`config.mk`:
```
export PLATFORM = asap7
export DESIGN_NAME = led_pattern_engine
export DESIGN_NICKNAME = d
export VERILOG_FILES = /design/src/rtl/led_pattern_engine.sv
export SDC_FILE = /design/constraint.sdc
export NUM_CORES = 1
export LEC_CHECK = 0
export BUFFER_PORTS_ARGS = -buffer_cell BUFx4_ASAP7_75t_R
export CORE_AREA = 1.5 1.5 8.9 9.1
export CORNER = TC
export CTS_CLUSTER_DIAMETER = 25
export DETAILED_ROUTE_END_ITERATION = 16
export DIE_AREA = 0 0 10.4 10.6
export PLACE_DENSITY = 0.83
export SYNTH_ARGS = -nofsm -noshare
export SYNTH_HDL_FRONTEND = slang
export SYNTH_SLANG_ARGS = --single-unit
```
`constraint.sdc`:
```
# times in ps, capacitances in fF
create_clock -name clk -period 380 [get_ports clk]
set_clock_uncertainty 15 [all_clocks]
set_input_delay 95 -clock clk [delete_from_list [all_inputs] [get_ports clk]]
set_output_delay 95 -clock clk [all_outputs]
set_load 0.5 [all_outputs]
```
`src/rtl/led_pattern_engine.sv`:
```
// rtl/led_pattern_engine.sv - prescaled LED pattern generator with up/down/rotate/ping-pong modes
// A single free-running prescaler qualifies step enables; mode changes and clr reload the pattern.
module led_pattern_engine #(
    parameter int N_LED    = 4,
    parameter int DIV_BASE = 22
) (
    input  logic             clk,
    input  logic             rst,
    input  logic             clr,
    input  logic [1:0]       speed,
    input  logic [1:0]       mode,
    output logic [N_LED-1:0] led,
    output logic             tick,
    output logic             wrap
);
    localparam logic [1:0] MODE_UP   = 2'b00;
    localparam logic [1:0] MODE_DOWN = 2'b01;
    localparam logic [1:0] MODE_ROT  = 2'b10;
    localparam logic [1:0] MODE_PING = 2'b11;

    localparam logic [N_LED-1:0]    LED_ONE = N_LED'(1);
    localparam logic [DIV_BASE+1:0] PRE_ONE = (DIV_BASE + 2)'(1);

    typedef enum logic {DIR_LEFT, DIR_RIGHT} dir_e;

    logic [DIV_BASE+1:0] pre_q;
    logic [1:0]          mode_q;
    dir_e                dir_q, dir_d;
    logic [N_LED-1:0]    led_q, led_d, led_init;
    logic                tick_q, wrap_q, wrap_d;
    logic                step_en, reload;

    assign led  = led_q;
    assign tick = tick_q;
    assign wrap = wrap_q;

    assign reload = clr || (mode != mode_q);

    // Each slower rate needs one more low prescaler bit saturated, so boundaries stay phase-aligned.
    always_comb begin
        step_en = 1'b0;
        case (speed)
            2'b01:   step_en = &pre_q[DIV_BASE-1:0];
            2'b10:   step_en = &pre_q[DIV_BASE:0];
            2'b11:   step_en = &pre_q;
            default: step_en = 1'b0;
        endcase
    end

    always_comb begin
        led_init = LED_ONE;
        case (mode)
            MODE_UP:   led_init = '0;
            MODE_DOWN: led_init = '1;
            default:   led_init = LED_ONE;
        endcase
    end

    always_comb begin
        led_d  = led_q;
        dir_d  = dir_q;
        wrap_d = 1'b0;
        case (mode_q)
            MODE_UP: begin
                led_d  = led_q + LED_ONE;
                wrap_d = &led_q;
            end
            MODE_DOWN: begin
                led_d  = led_q - LED_ONE;
                wrap_d = ~|led_q;
            end
            MODE_ROT: begin
                if (~|led_q) begin
                    led_d = LED_ONE;
                end else begin
                    led_d  = {led_q[N_LED-2:0], led_q[N_LED-1]};
                    wrap_d = led_q[N_LED-1];
                end
            end
            default: begin
                // An empty pattern (only reachable through reset) restarts at bit0 without reversing.
                if (~|led_q) begin
                    led_d = LED_ONE;
                end else if (dir_q == DIR_LEFT) begin
                    if (led_q[N_LED-1]) begin
                        led_d  = led_q >> 1;
                        dir_d  = DIR_RIGHT;
                        wrap_d = 1'b1;
                    end else begin
                        led_d = led_q << 1;
                    end
                end else begin
                    if (led_q[0]) begin
                        led_d  = led_q << 1;
                        dir_d  = DIR_LEFT;
                        wrap_d = 1'b1;
                    end else begin
                        led_d = led_q >> 1;
                    end
                end
            end
        endcase
    end

    always_ff @(posedge clk or posedge rst) begin
        if (rst) begin
            pre_q  <= '0;
            mode_q <= MODE_UP;
            dir_q  <= DIR_LEFT;
            led_q  <= '0;
            tick_q <= 1'b0;
            wrap_q <= 1'b0;
        end else begin
            pre_q  <= pre_q + PRE_ONE;
            mode_q <= mode;
            if (reload) begin
                led_q  <= led_init;
                tick_q <= 1'b0;
                wrap_q <= 1'b0;
                if (mode == MODE_PING) begin
                    dir_q <= DIR_LEFT;
                end
            end else if (step_en) begin
                led_q  <= led_d;
                dir_q  <= dir_d;
                tick_q <= 1'b1;
                wrap_q <= wrap_d;
            end else begin
                tick_q <= 1'b0;
                wrap_q <= 1'b0;
            end
        end
    end
endmodule

```
`asap7_excerpts/config.mk`:
```
# Excerpt of asap7/config.mk
# The design's config.mk overrides what is set with ?=.
export DONT_USE_CELLS          = *x1p*_ASAP7* *xp*_ASAP7*
export DONT_USE_CELLS          += SDF* ICG*
export MIN_ROUTING_LAYER       ?= M2
export MIN_CLK_ROUTING_LAYER   ?= M4
export MAX_ROUTING_LAYER       ?= M7
```
`asap7_excerpts/tech.lef`:
```
# Excerpt of asap7/lef/asap7_tech_1x_201209.lef
LAYER M1
  TYPE ROUTING ;
  DIRECTION VERTICAL ;
  PITCH 0.036 ;
  WIDTH 0.018 ;
END M1
LAYER M2
  TYPE ROUTING ;
  DIRECTION HORIZONTAL ;
  WIDTH 0.018 ;
  PITCH 0.045 0.036 ;
END M2
LAYER M3
  TYPE ROUTING ;
  DIRECTION VERTICAL ;
  PITCH 0.036 ;
  WIDTH 0.018 ;
END M3
LAYER M4
  TYPE ROUTING ;
  DIRECTION HORIZONTAL ;
  PITCH 0.048 ;
  WIDTH 0.024 ;
END M4
LAYER M5
  TYPE ROUTING ;
  DIRECTION VERTICAL ;
  PITCH 0.048 ;
  WIDTH 0.024 ;
END M5
LAYER M6
  TYPE ROUTING ;
  DIRECTION HORIZONTAL ;
  PITCH 0.064 ;
  WIDTH 0.032 ;
END M6
LAYER M7
  TYPE ROUTING ;
  DIRECTION VERTICAL ;
  PITCH 0.064 ;
  WIDTH 0.032 ;
  TYPE ROUTING ;
  DIRECTION VERTICAL ;
END M7
# Excerpt of asap7/lef/asap7sc7p5t_28_R_1x_220121a.lef
SITE asap7sc7p5t
  CLASS CORE ;
  SIZE 0.054 BY 0.270 ;
END asap7sc7p5t
```
`asap7_excerpts/setRC.tcl`:
```
# Excerpt of asap7/setRC.tcl
# kohm/um and fF/um, for estimates until the routed wires are extracted.
set_layer_rc -layer M2 -resistance 4.62311E-02 -capacitance 1.84542E-01
set_layer_rc -layer M3 -resistance 3.63251E-02 -capacitance 1.53955E-01
set_layer_rc -layer M4 -resistance 2.03083E-02 -capacitance 1.89434E-01
set_layer_rc -layer M5 -resistance 1.93005E-02 -capacitance 1.71593E-01
set_layer_rc -layer M6 -resistance 1.18619E-02 -capacitance 1.76146E-01
set_layer_rc -layer M7 -resistance 1.25311E-02 -capacitance 1.47030E-01
set_wire_rc -signal -resistance 3.23151E-02 -capacitance 1.73323E-01
set_wire_rc -clock -resistance 5.13971E-02 -capacitance 1.44549E-01
```
`asap7_excerpts/cells.lib`:
```
/* Excerpt of the cell library that the flow read, with its values unchanged. Cells: for some kinds
   of gate, the type with the most instances after synthesis of the first run. It also covers part
   of the worst setup path after layout of the first run. Delay tables are given for some arcs of
   that path. Of an arc's conditions, only those that set its delay on the path are kept. The other
   tables are samples, cut to their first index points. All files have the units and conditions of
   the first. Everything else is left out. */
/* asap7/lib/NLDM/asap7sc7p5t_INVBUF_RVT_TT_nldm_220122.lib.gz */
library (asap7sc7p5t_INVBUF_RVT_TT_nldm_211120) {
  delay_model : table_lookup;
  capacitive_load_unit (1,ff);
  leakage_power_unit : "1pW";
  time_unit : "1ps";
  voltage_unit : "1V";
  nom_temperature : 25;
  nom_voltage : 0.7;
  operating_conditions (PVT_0P7V_25C) {
    process : 1;
    temperature : 25;
    voltage : 0.7;
  }
  cell (INVx1_ASAP7_75t_R) {
    area : 0.04374;
    leakage_power () {
      value : 51.1588;
    }
    pin (Y) {
      direction : output;
      function : "!A";
      max_capacitance : 46.08;
    }
    pin (A) {
      direction : input;
      capacitance : 0.619928;
    }
  }
}
/* asap7/lib/NLDM/asap7sc7p5t_SEQ_RVT_TT_nldm_220123.lib */
library (asap7sc7p5t_SEQ_RVT_TT_nldm_220123) {
  power_lut_template (passive_power_template_7x1) {
    variable_1 : input_transition_time;
  }
  cell (DFFASRHQNx1_ASAP7_75t_R) {
    area : 0.37908;
    leakage_power () {
      value : 288.555;
    }
    pin (QN) {
      direction : output;
      function : "IQN";
      max_capacitance : 46.08;
    }
    pin (CLK) {
      direction : input;
      capacitance : 0.462899;
      internal_power () {
        when : "(!D * !RESETN * !SETN * !QN)";
        rise_power (passive_power_template_7x1) {
          index_1 ("5, 10, 20");
          values ( \
            "0.267014, 0.264108, 0.259228" \
          );
        }
      }
    }
    pin (D) {
      direction : input;
      capacitance : 0.561679;
    }
    pin (RESETN) {
      direction : input;
      capacitance : 0.73979;
    }
    pin (SETN) {
      direction : input;
      capacitance : 1.07945;
    }
    ff (IQN,IQNN) {
      clear : "!SETN";
      clocked_on : "CLK";
      next_state : "!D";
      preset : "!RESETN";
    }
  }
}
/* asap7/lib/NLDM/asap7sc7p5t_SIMPLE_RVT_TT_nldm_211120.lib.gz */
library (asap7sc7p5t_SIMPLE_RVT_TT_nldm_211120) {
  lu_table_template (delay_template_7x7_x1) {
    variable_1 : input_net_transition;
    variable_2 : total_output_net_capacitance;
  }
  cell (OR3x1_ASAP7_75t_R) {
    area : 0.08748;
    pin (Y) {
      direction : output;
      function : "(A) + (B) + (C)";
      max_capacitance : 46.08;
      timing () {
        related_pin : "C";
        timing_sense : positive_unate;
        timing_type : combinational;
        cell_fall (delay_template_7x7_x1) {
          index_1 ("5, 10, 20, 40, 80, 160, 320");
          index_2 ("0.72, 1.44, 2.88, 5.76, 11.52, 23.04, 46.08");
          values ( \
            "27.9606, 31.5357, 37.4773, 47.77, 66.8839, 104.335, 178.991", \
            "29.074, 32.6708, 38.621, 48.8835, 68.0187, 105.477, 180.134", \
            "31.1625, 34.7543, 40.6799, 50.9759, 70.111, 107.56, 182.219", \
            "34.8504, 38.4776, 44.4442, 54.7112, 73.8859, 111.315, 185.969", \
            "40.131, 43.9123, 50.0861, 60.5315, 79.814, 117.305, 191.944", \
            "47.9471, 51.9898, 58.5046, 69.3361, 88.8213, 126.511, 201.259", \
            "60.1479, 64.6324, 71.6151, 82.9485, 102.859, 140.383, 215.225" \
          );
        }
      }
    }
    pin (A) {
      direction : input;
      capacitance : 0.591509;
    }
    pin (B) {
      direction : input;
      capacitance : 0.553062;
    }
    pin (C) {
      direction : input;
      capacitance : 0.553348;
    }
  }
  cell (XOR2x2_ASAP7_75t_R) {
    area : 0.16038;
    leakage_power () {
      value : 239.295;
    }
    pin (Y) {
      direction : output;
      function : "(A * !B) + (!A * B)";
      max_capacitance : 92.16;
      timing () {
        related_pin : "B";
        timing_sense : negative_unate;
        timing_type : combinational;
        when : "A";
        cell_rise (delay_template_7x7_x1) {
          index_1 ("5, 10, 20, 40, 80, 160, 320");
          index_2 ("1.44, 2.88, 5.76, 11.52, 23.04, 46.08, 92.16");
          values ( \
            "32.5345, 36.3248, 42.84, 54.7157, 77.7193, 123.356, 214.509", \
            "34.2749, 38.0655, 44.5554, 56.4433, 79.4343, 125.095, 216.234", \
            "37.7394, 41.5295, 48.0387, 59.902, 82.9035, 128.555, 219.702", \
            "43.6157, 47.4716, 53.9766, 65.8144, 88.7999, 134.452, 225.6", \
            "52.0016, 55.7896, 62.2897, 74.1808, 97.1982, 142.854, 233.986", \
            "63.9462, 67.7605, 74.2719, 86.1931, 109.219, 154.952, 246.014", \
            "81.2097, 85.0174, 91.5746, 103.507, 126.559, 172.199, 263.328" \
          );
        }
      }
    }
    pin (A) {
      direction : input;
      capacitance : 0.920837;
    }
    pin (B) {
      direction : input;
      capacitance : 0.972031;
    }
  }
}
```
# The excerpt's cells in the synthesized netlist of the first run
[synth_cells_by_type]
columns = ["cell", "count", "area_um2"]
rows = [
  ["DFFASRHQNx1", 33, 12.510],
  ["XOR2x2", 17, 2.726],
  ["INVx1", 15, 0.656],
  ["OR3x1", 13, 1.137],
  ["other types (22)", 88, 9.229],
  ["all cells", 166, 26.259],
]

# Slew, load and delay along the final worst setup path of the first run
# Extracted parasitics: loads include the wires, and delays are computed at the effective capacitance, not at the whole load.
[layout_launch]
path_type = "register to register"
launch_clk_at_ps = 51.1
[layout_path_arcs]
columns = ["cell", "arc", "edges", "input_wire_delay_ps", "in_slew_ps", "output_load_fF", "arc_delay_ps"]
rows = [
  ["DFFASRHQNx1", "CLK -> QN", "rise -> fall", 0.0, 31.2, 2.56, 73.4],
  ["OR5x1", "C -> Y", "fall -> fall", 0.2, 36.4, 3.93, 65.4],
  ["OR5x1", "E -> Y", "fall -> fall", 0.2, 40.0, 1.27, 55.1],
  ["OR3x1", "C -> Y", "fall -> fall", 0.1, 20.5, 2.93, 40.8],
  ["OR3x1", "C -> Y", "fall -> fall", 0.2, 27.6, 1.63, 36.9],
  ["OR2x2", "B -> Y", "fall -> fall", 0.1, 18.8, 1.03, 25.9],
  ["XOR2x2", "B -> Y", "fall -> rise", 0.1, 10.1, 0.70, 32.3],
]
[layout_path_end]
arrival_ps = 381.8
t_required_ps = 399.6
slack_ps = 17.8

==> results.ini, run 1 <==
[floorplan]
chipHeight_um=10.6
initial_utilization_pct=49.0
ios=13
placementRows=27
dieArea_um2=110
core_um2=53.5
die_x_um=10.4

[global_routing]
grt_max_degree=34
grt.total_usage_pct=4.57
grt_pass1_vias=1554
grt_overflow_total=0
grt_pass1_wl_um=676

[routing]
drtIter0Drc=54
vias_per_cell=5.92
wirelength_um=376
drtAntennaViolNets=0
wl_m2_um=147
vias=1617
wl_m3_um=185
firstDrtPassIters=2
drc=0
wl_m4_um=35
wl_per_cell_um=1.38

[timing]
fmax_mhz=2760
tns_ps=0
hold_violations=0
whs_ps=36.0
relSlewSlack_pct=69.5
final_max_slew_viol_count=0
min_period_ps=362
rsz0062_at_grt=false
max_slew.worst_pin.slew_ps=97.7
finalSetupViolCount=0
fin_crit_sh_pct=95.3

[worst_setup_path]
cp-end-kind=flop
critPathMaxFanout=5
r2r-start=pre_q[2]
cpPeakStageDelay_ps=73
critPathKind=reg -> reg
crit_chain=OR5x1 > OR5x1 > OR3x1 > OR3x1 > OR2x2 > XOR2x2
cp_slowest_cell=DFFASRHQNx1
arrival_ps=382
start_kind=flop
cp.required_ps=400
startpoint=pre_q[2]

[clock_network]
cts_setup_buffers=0
clockBufferDepth=2
cts-resized-gates=0
cts_buffers=5
clock_sinks=33
cts_max_level=2
cts.root.buffer_cell=BUFx2
clk_pin_slew_ps=31
clk_latency_ps=52
cts_tree=built
ctsHoldBuffers=0

[synthesis]
synthArstFlopShare_pct=100
synth_ff_type=DFFASRHQNx1
yosys_warnings=1
synth-seq-cells=33
avgSynthCellArea_um2=0.158
ys_seq_area_share_pct=47.6
syn_inst=166
synth_cell_types=26
syn_area_um2=26.3

[layout]
seq_area_um2=12.5
multi_input_area_um2=12.5
nFillCells=271
area_growth_pct=19.4
drive_above_1_share_pct=36.1
nets=226
fin_util_pct=58.6
diodes=0

[run]
cap_violations=0

[placement]
globalplace.congestion=0.515
hpwl_um=299
portBuffers=12

[pwr]
p_leak_nw=21.9
total_power_mw=0.168
ir_drop_uv=1650
power_density_nw_per_um2=5370

[min_path]
hold_class=in -> reg
min_from=mode[0]

[status]
outcome=complete, no violations

-- placed cells by master, fill, tap and decap left out, types with 3 or more instances in the layout --
cell type and count:
OA211x2 4, NOR2x1 4, AOI211x1 3, DFFASRHQNx1 33, OR5x1 3, INVx1 15, OAI21x1 7, AO21x1 9
NAND2x1 5, BUFx2 5, BUFx4 12, AND2x2 11, OA21x2 5, OR2x2 8, XNOR2x2 5, OR4x1 5
BUFx3 8, TIEHIx1 33, XOR2x2 17, OR3x1 13
-- cell usage after synthesis (all sizes together), types with 3 or more instances --
| cell | count | share of area, % |
|---|---|---|
| AOI211 | 3 | 2.0 |
| OR2 | 8 | 2.7 |
| OR3 | 13 | 4.3 |
| XOR2 | 17 | 10 |
| OR5 | 3 | 1.3 |
| BUF | 7 | 2.0 |
| OAI21 | 7 | 3.1 |
| AND2 | 11 | 3.7 |
| OA21 | 5 | 1.9 |
| NOR2 | 4 | 1.3 |
| AO21 | 9 | 3.0 |
| XNOR2 | 5 | 3.1 |
| DFFASRHQN | 33 | 48 |
| OA211 | 4 | 1.8 |
| OR4 | 5 | 1.9 |
| INV | 15 | 2.5 |
| NAND2 | 5 | 1.7 |
-- metal layers --
layer  up-vias  part of all wire (%)  global-route usage (%)
M6           0                     0                       0
M7           -                     0                       0
M2         908                    39                    10.3
M1         629                     -                       -
M5           0                   2.1                    1.41
M3          69                    49                    8.88
M4          11                   9.3                    1.73
-- worst max-delay path, delay by kind of cell (launching register included) --
kind	cells	cell delay, ps
and+or+nand+nor	5	224
DFF	1	73
xor gates and xnor gates	1	32
-- cells by family after synthesis --
family | count (synthesis) | share of synthesized area [%]
XOR/XNOR | 22 | 13.4
buffers and inverters | 22 | 4.50
AND/OR/NAND/NOR | 53 | 18.4
adder cells (fa/ha/maj) | 1 | 0.777
flip-flops | 33 | 47.6
AO/OA/AOI/OAI | 34 | 15.1
other | 1 | 0.167
-- area by class of cell --
class	instances	share of cell area (%)
Sequential cell	33	39.9
Clock inverter	2	0.465
Inverter	15	2.09
Multi-Input combinational cell	110	40.0
Tap cell	54	5.02
Clock buffer	6	1.81
Timing Repair Buffer	20	6.14
Tie cell	33	4.60
-- final timing paths --
path	cells after the start	slack, ps	to
worst max-delay path	6	18	pre_q[21]
worst min-delay path	1	36	mode_q[0]
worst max register to register	6	18	pre_q[21]
worst min register to register	1	53	pre_q[0]
max in group asynchronous	3	254	pre_q[4]
min in group asynchronous	3	65	pre_q[23]
-- flip-flops by register name (all words and copies together), names as in the netlist --
| register | flops |
|---|---|
| led | 4 |
| pre_q | 24 |
| dir_q | 1 |
| mode_q | 2 |
| wrap | 1 |
| tick | 1 |
-- through the flow --
stage	std cells	setup slack [ps]	instance area, um^2
CTS	273	18.2	31.3
global placement	265	29.1	30.6
floorplan	198	10.3	27.7
global route	273	7.89	31.3
detailed placement	265	25.0	30.6
finish	273	17.8	31.3
-- report_power, final --
part / switching [mW] / internal (mW) / leakage (nW)
clock network: 0.0351 / 0.0265 / 0.801
registers: 0.00248 / 0.0652 / 5.06
logic: 0.0191 / 0.0201 / 16.0
total: 0.0566 / 0.112 / 21.9
No activity file was read; power rests on OpenSTA's default activity.
==> run 2, diff against run 1 <==
--- a/config.mk
+++ b/config.mk
@@ -9,9 +9,10 @@
 export CORE_AREA = 1.5 1.5 8.9 9.1
 export CORNER = TC
 export CTS_CLUSTER_DIAMETER = 25
+export CTS_CLUSTER_SIZE = 30
 export DETAILED_ROUTE_END_ITERATION = 16
 export DIE_AREA = 0 0 10.4 10.6
-export PLACE_DENSITY = 0.83
+export PLACE_DENSITY = 0.8
 export SYNTH_ARGS = -nofsm -noshare
 export SYNTH_HDL_FRONTEND = slang
 export SYNTH_SLANG_ARGS = --single-unit
==> constraint.sdc (replaced) <==
# times in ps, capacitances in fF
create_clock -name clk -period 408 [get_ports clk]
set_clock_uncertainty 15 [all_clocks]
set_input_delay 102 -clock clk [delete_from_list [all_inputs] [get_ports clk]]
set_output_delay 102 -clock clk [all_outputs]
set_load 0.5 [all_outputs]
==> results.ini, run 2 (synthesized netlist as in run 1, its figures left out) <==
[worst_setup_path]
startpoint=pre_q[0]  ; was pre_q[2]
critPathKind=reg -> reg  ; unchanged
r2r-start=pre_q[0]  ; was pre_q[2]
arrival_ps=387  ; was 382 ps
cp-end-kind=flop  ; unchanged
critPathMaxFanout=5  ; unchanged
rrSetupSlack_ps=39  ; was 18 ps
cp.required_ps=426  ; was 400 ps
start_kind=flop  ; unchanged

[timing]
rsz0062_at_grt=false  ; unchanged
max_slew.worst_pin.slew_ps=93.0  ; was 97.7 ps
fin_crit_sh_pct=90.4  ; was 95.3%
hold_violations=0  ; unchanged
finalSetupViolCount=0  ; unchanged
min_period_ps=369  ; was 362 ps
layout_setup_ws_ps=39.2  ; was 17.8 ps
fmax_mhz=2710  ; was 2760 MHz
relSlewSlack_pct=70.9  ; was 69.5%
tns_ps=0  ; unchanged
final_max_slew_viol_count=0  ; unchanged

[layout]
fin_util_pct=58.4  ; was 58.6%
drive_above_1_share_pct=35.2  ; was 36.1%
area_growth_pct=19.2  ; was 19.4%
nets=223  ; was 226
instances_no_fill=270  ; was 273
largest_reg_flops=24  ; unchanged
final_cell_mix=33 x DFFASRHQNx1, 33 x TIEHIx1, 17 x XOR2x2  ; unchanged
regMostFlops=pre_q  ; unchanged
diodes=0  ; unchanged

[routing]
drtAntennaViolNets=0  ; unchanged
wl_m2_um=145  ; was 147 um
wl_m3_um=186  ; was 185 um
wl_per_cell_um=1.40  ; was 1.38 um
vias=1588  ; was 1,617
firstDrtPassIters=2  ; unchanged
wl_m4_um=36  ; was 35 um
drtIter0Drc=27  ; was 54
wirelength_um=377  ; was 376 um
drc=0  ; unchanged
vias_per_cell=5.88  ; was 5.92

[floorplan]
dieArea_um2=110  ; unchanged
placementRows=27  ; unchanged
chipHeight_um=10.6  ; unchanged
core_um2=53.5  ; unchanged
initial_utilization_pct=49.0  ; unchanged
ios=13  ; unchanged
die_x_um=10.4  ; unchanged

[pwr]
p_leak_nw=21.7  ; was 21.9 nW
ir_drop_uv=1460  ; was 1650 uV
power_density_nw_per_um2=5390  ; was 5370 nW/um^2

[clock_network]
cts_tree=built  ; unchanged
clk_pin_slew_ps=30  ; was 31 ps
clockBufferDepth=2  ; unchanged
clock_sinks=33  ; unchanged
cts_setup_buffers=0  ; unchanged
cts.root.buffer_cell=BUFx2  ; unchanged
ctsHoldBuffers=0  ; unchanged
cts_buffers=5  ; unchanged
clk_latency_ps=51  ; was 52 ps
cts-resized-gates=0  ; unchanged
cts_max_level=2  ; unchanged

[min_path]
min_from=mode[1]  ; was mode[0]
hold_class=in -> reg  ; unchanged

[run]
cap_violations=0  ; unchanged

[placement]
dp_slack_ps=47.6  ; was 25.0 ps
portBuffers=12  ; unchanged
dpl.cell_count=262  ; was 265
globalplace.congestion=0.512  ; was 0.515
hpwl_um=303  ; was 299 um

[global_routing]
grt_max_degree=34  ; unchanged
grt_pass1_wl_um=653  ; was 676 um
grt_overflow_total=0  ; unchanged
grt_pass1_vias=1502  ; was 1,554
grt.total_usage_pct=4.48  ; was 4.57%

[status]
outcome=complete, no violations  ; unchanged

==> run 2: cell type report <==
cell class | instances | area (um^2)
inverter | 15 | 0.656
timing repair buffer | 17 | 1.66
sequential | 33 | 12.5
tie | 33 | 1.44
fill | 268 | 22.2
clock buffer | 8 | 0.919
tap | 54 | 1.57
multi-input combinational | 110 | 12.5
==> run 2: worst max-delay path, stage by stage, from the launching register on <==
cell and delay [ps]:
DFFASRHQNx1 82, OR5x1 63, OR5x1 55, OR3x1 40, OR3x1 37, OR2x2 26, XOR2x2 32
==> run 2: power breakdown <==
| part | internal (mW) | leakage, nW | switching (mW) |
|---|---|---|---|
| clock | 0.0390 | 1.13 | 0.0307 |
| sequential | 0.0608 | 5.06 | 0.00312 |
| combinational | 0.0182 | 15.5 | 0.0168 |
==> run 2: final timing paths <==
path,to,depth (start not counted)
max,pre_q[21],6
min,mode_q[1],1
max reg2reg,pre_q[21],6
min reg2reg,pre_q[0],0
max in group asynchronous,dir_q,3
min in group asynchronous,led[2],3
==> run 2: routing by layer <==
layer  vias to the layer above  GRT usage (%)  part of all wire, %
M2                         873           10.0                   38
M4                          11           1.88                  9.5
M1                         623              -                    -
M6                           0              0                    0
M7                           -              0                    0
M3                          81           8.65                   49
M5                           0           1.29                  1.9
==> run 2: through the flow <==
step	instance area, um^2	hold WS [ps]	power (mW)
after floorplan	27.7	40.2	0.0935
after global placement	30.4	41.6	0.101
after detailed placement	30.4	43.2	0.101
after CTS	31.3	41.0	0.170
after global routing	31.3	38.5	0.174
final	31.3	42.8	0.169
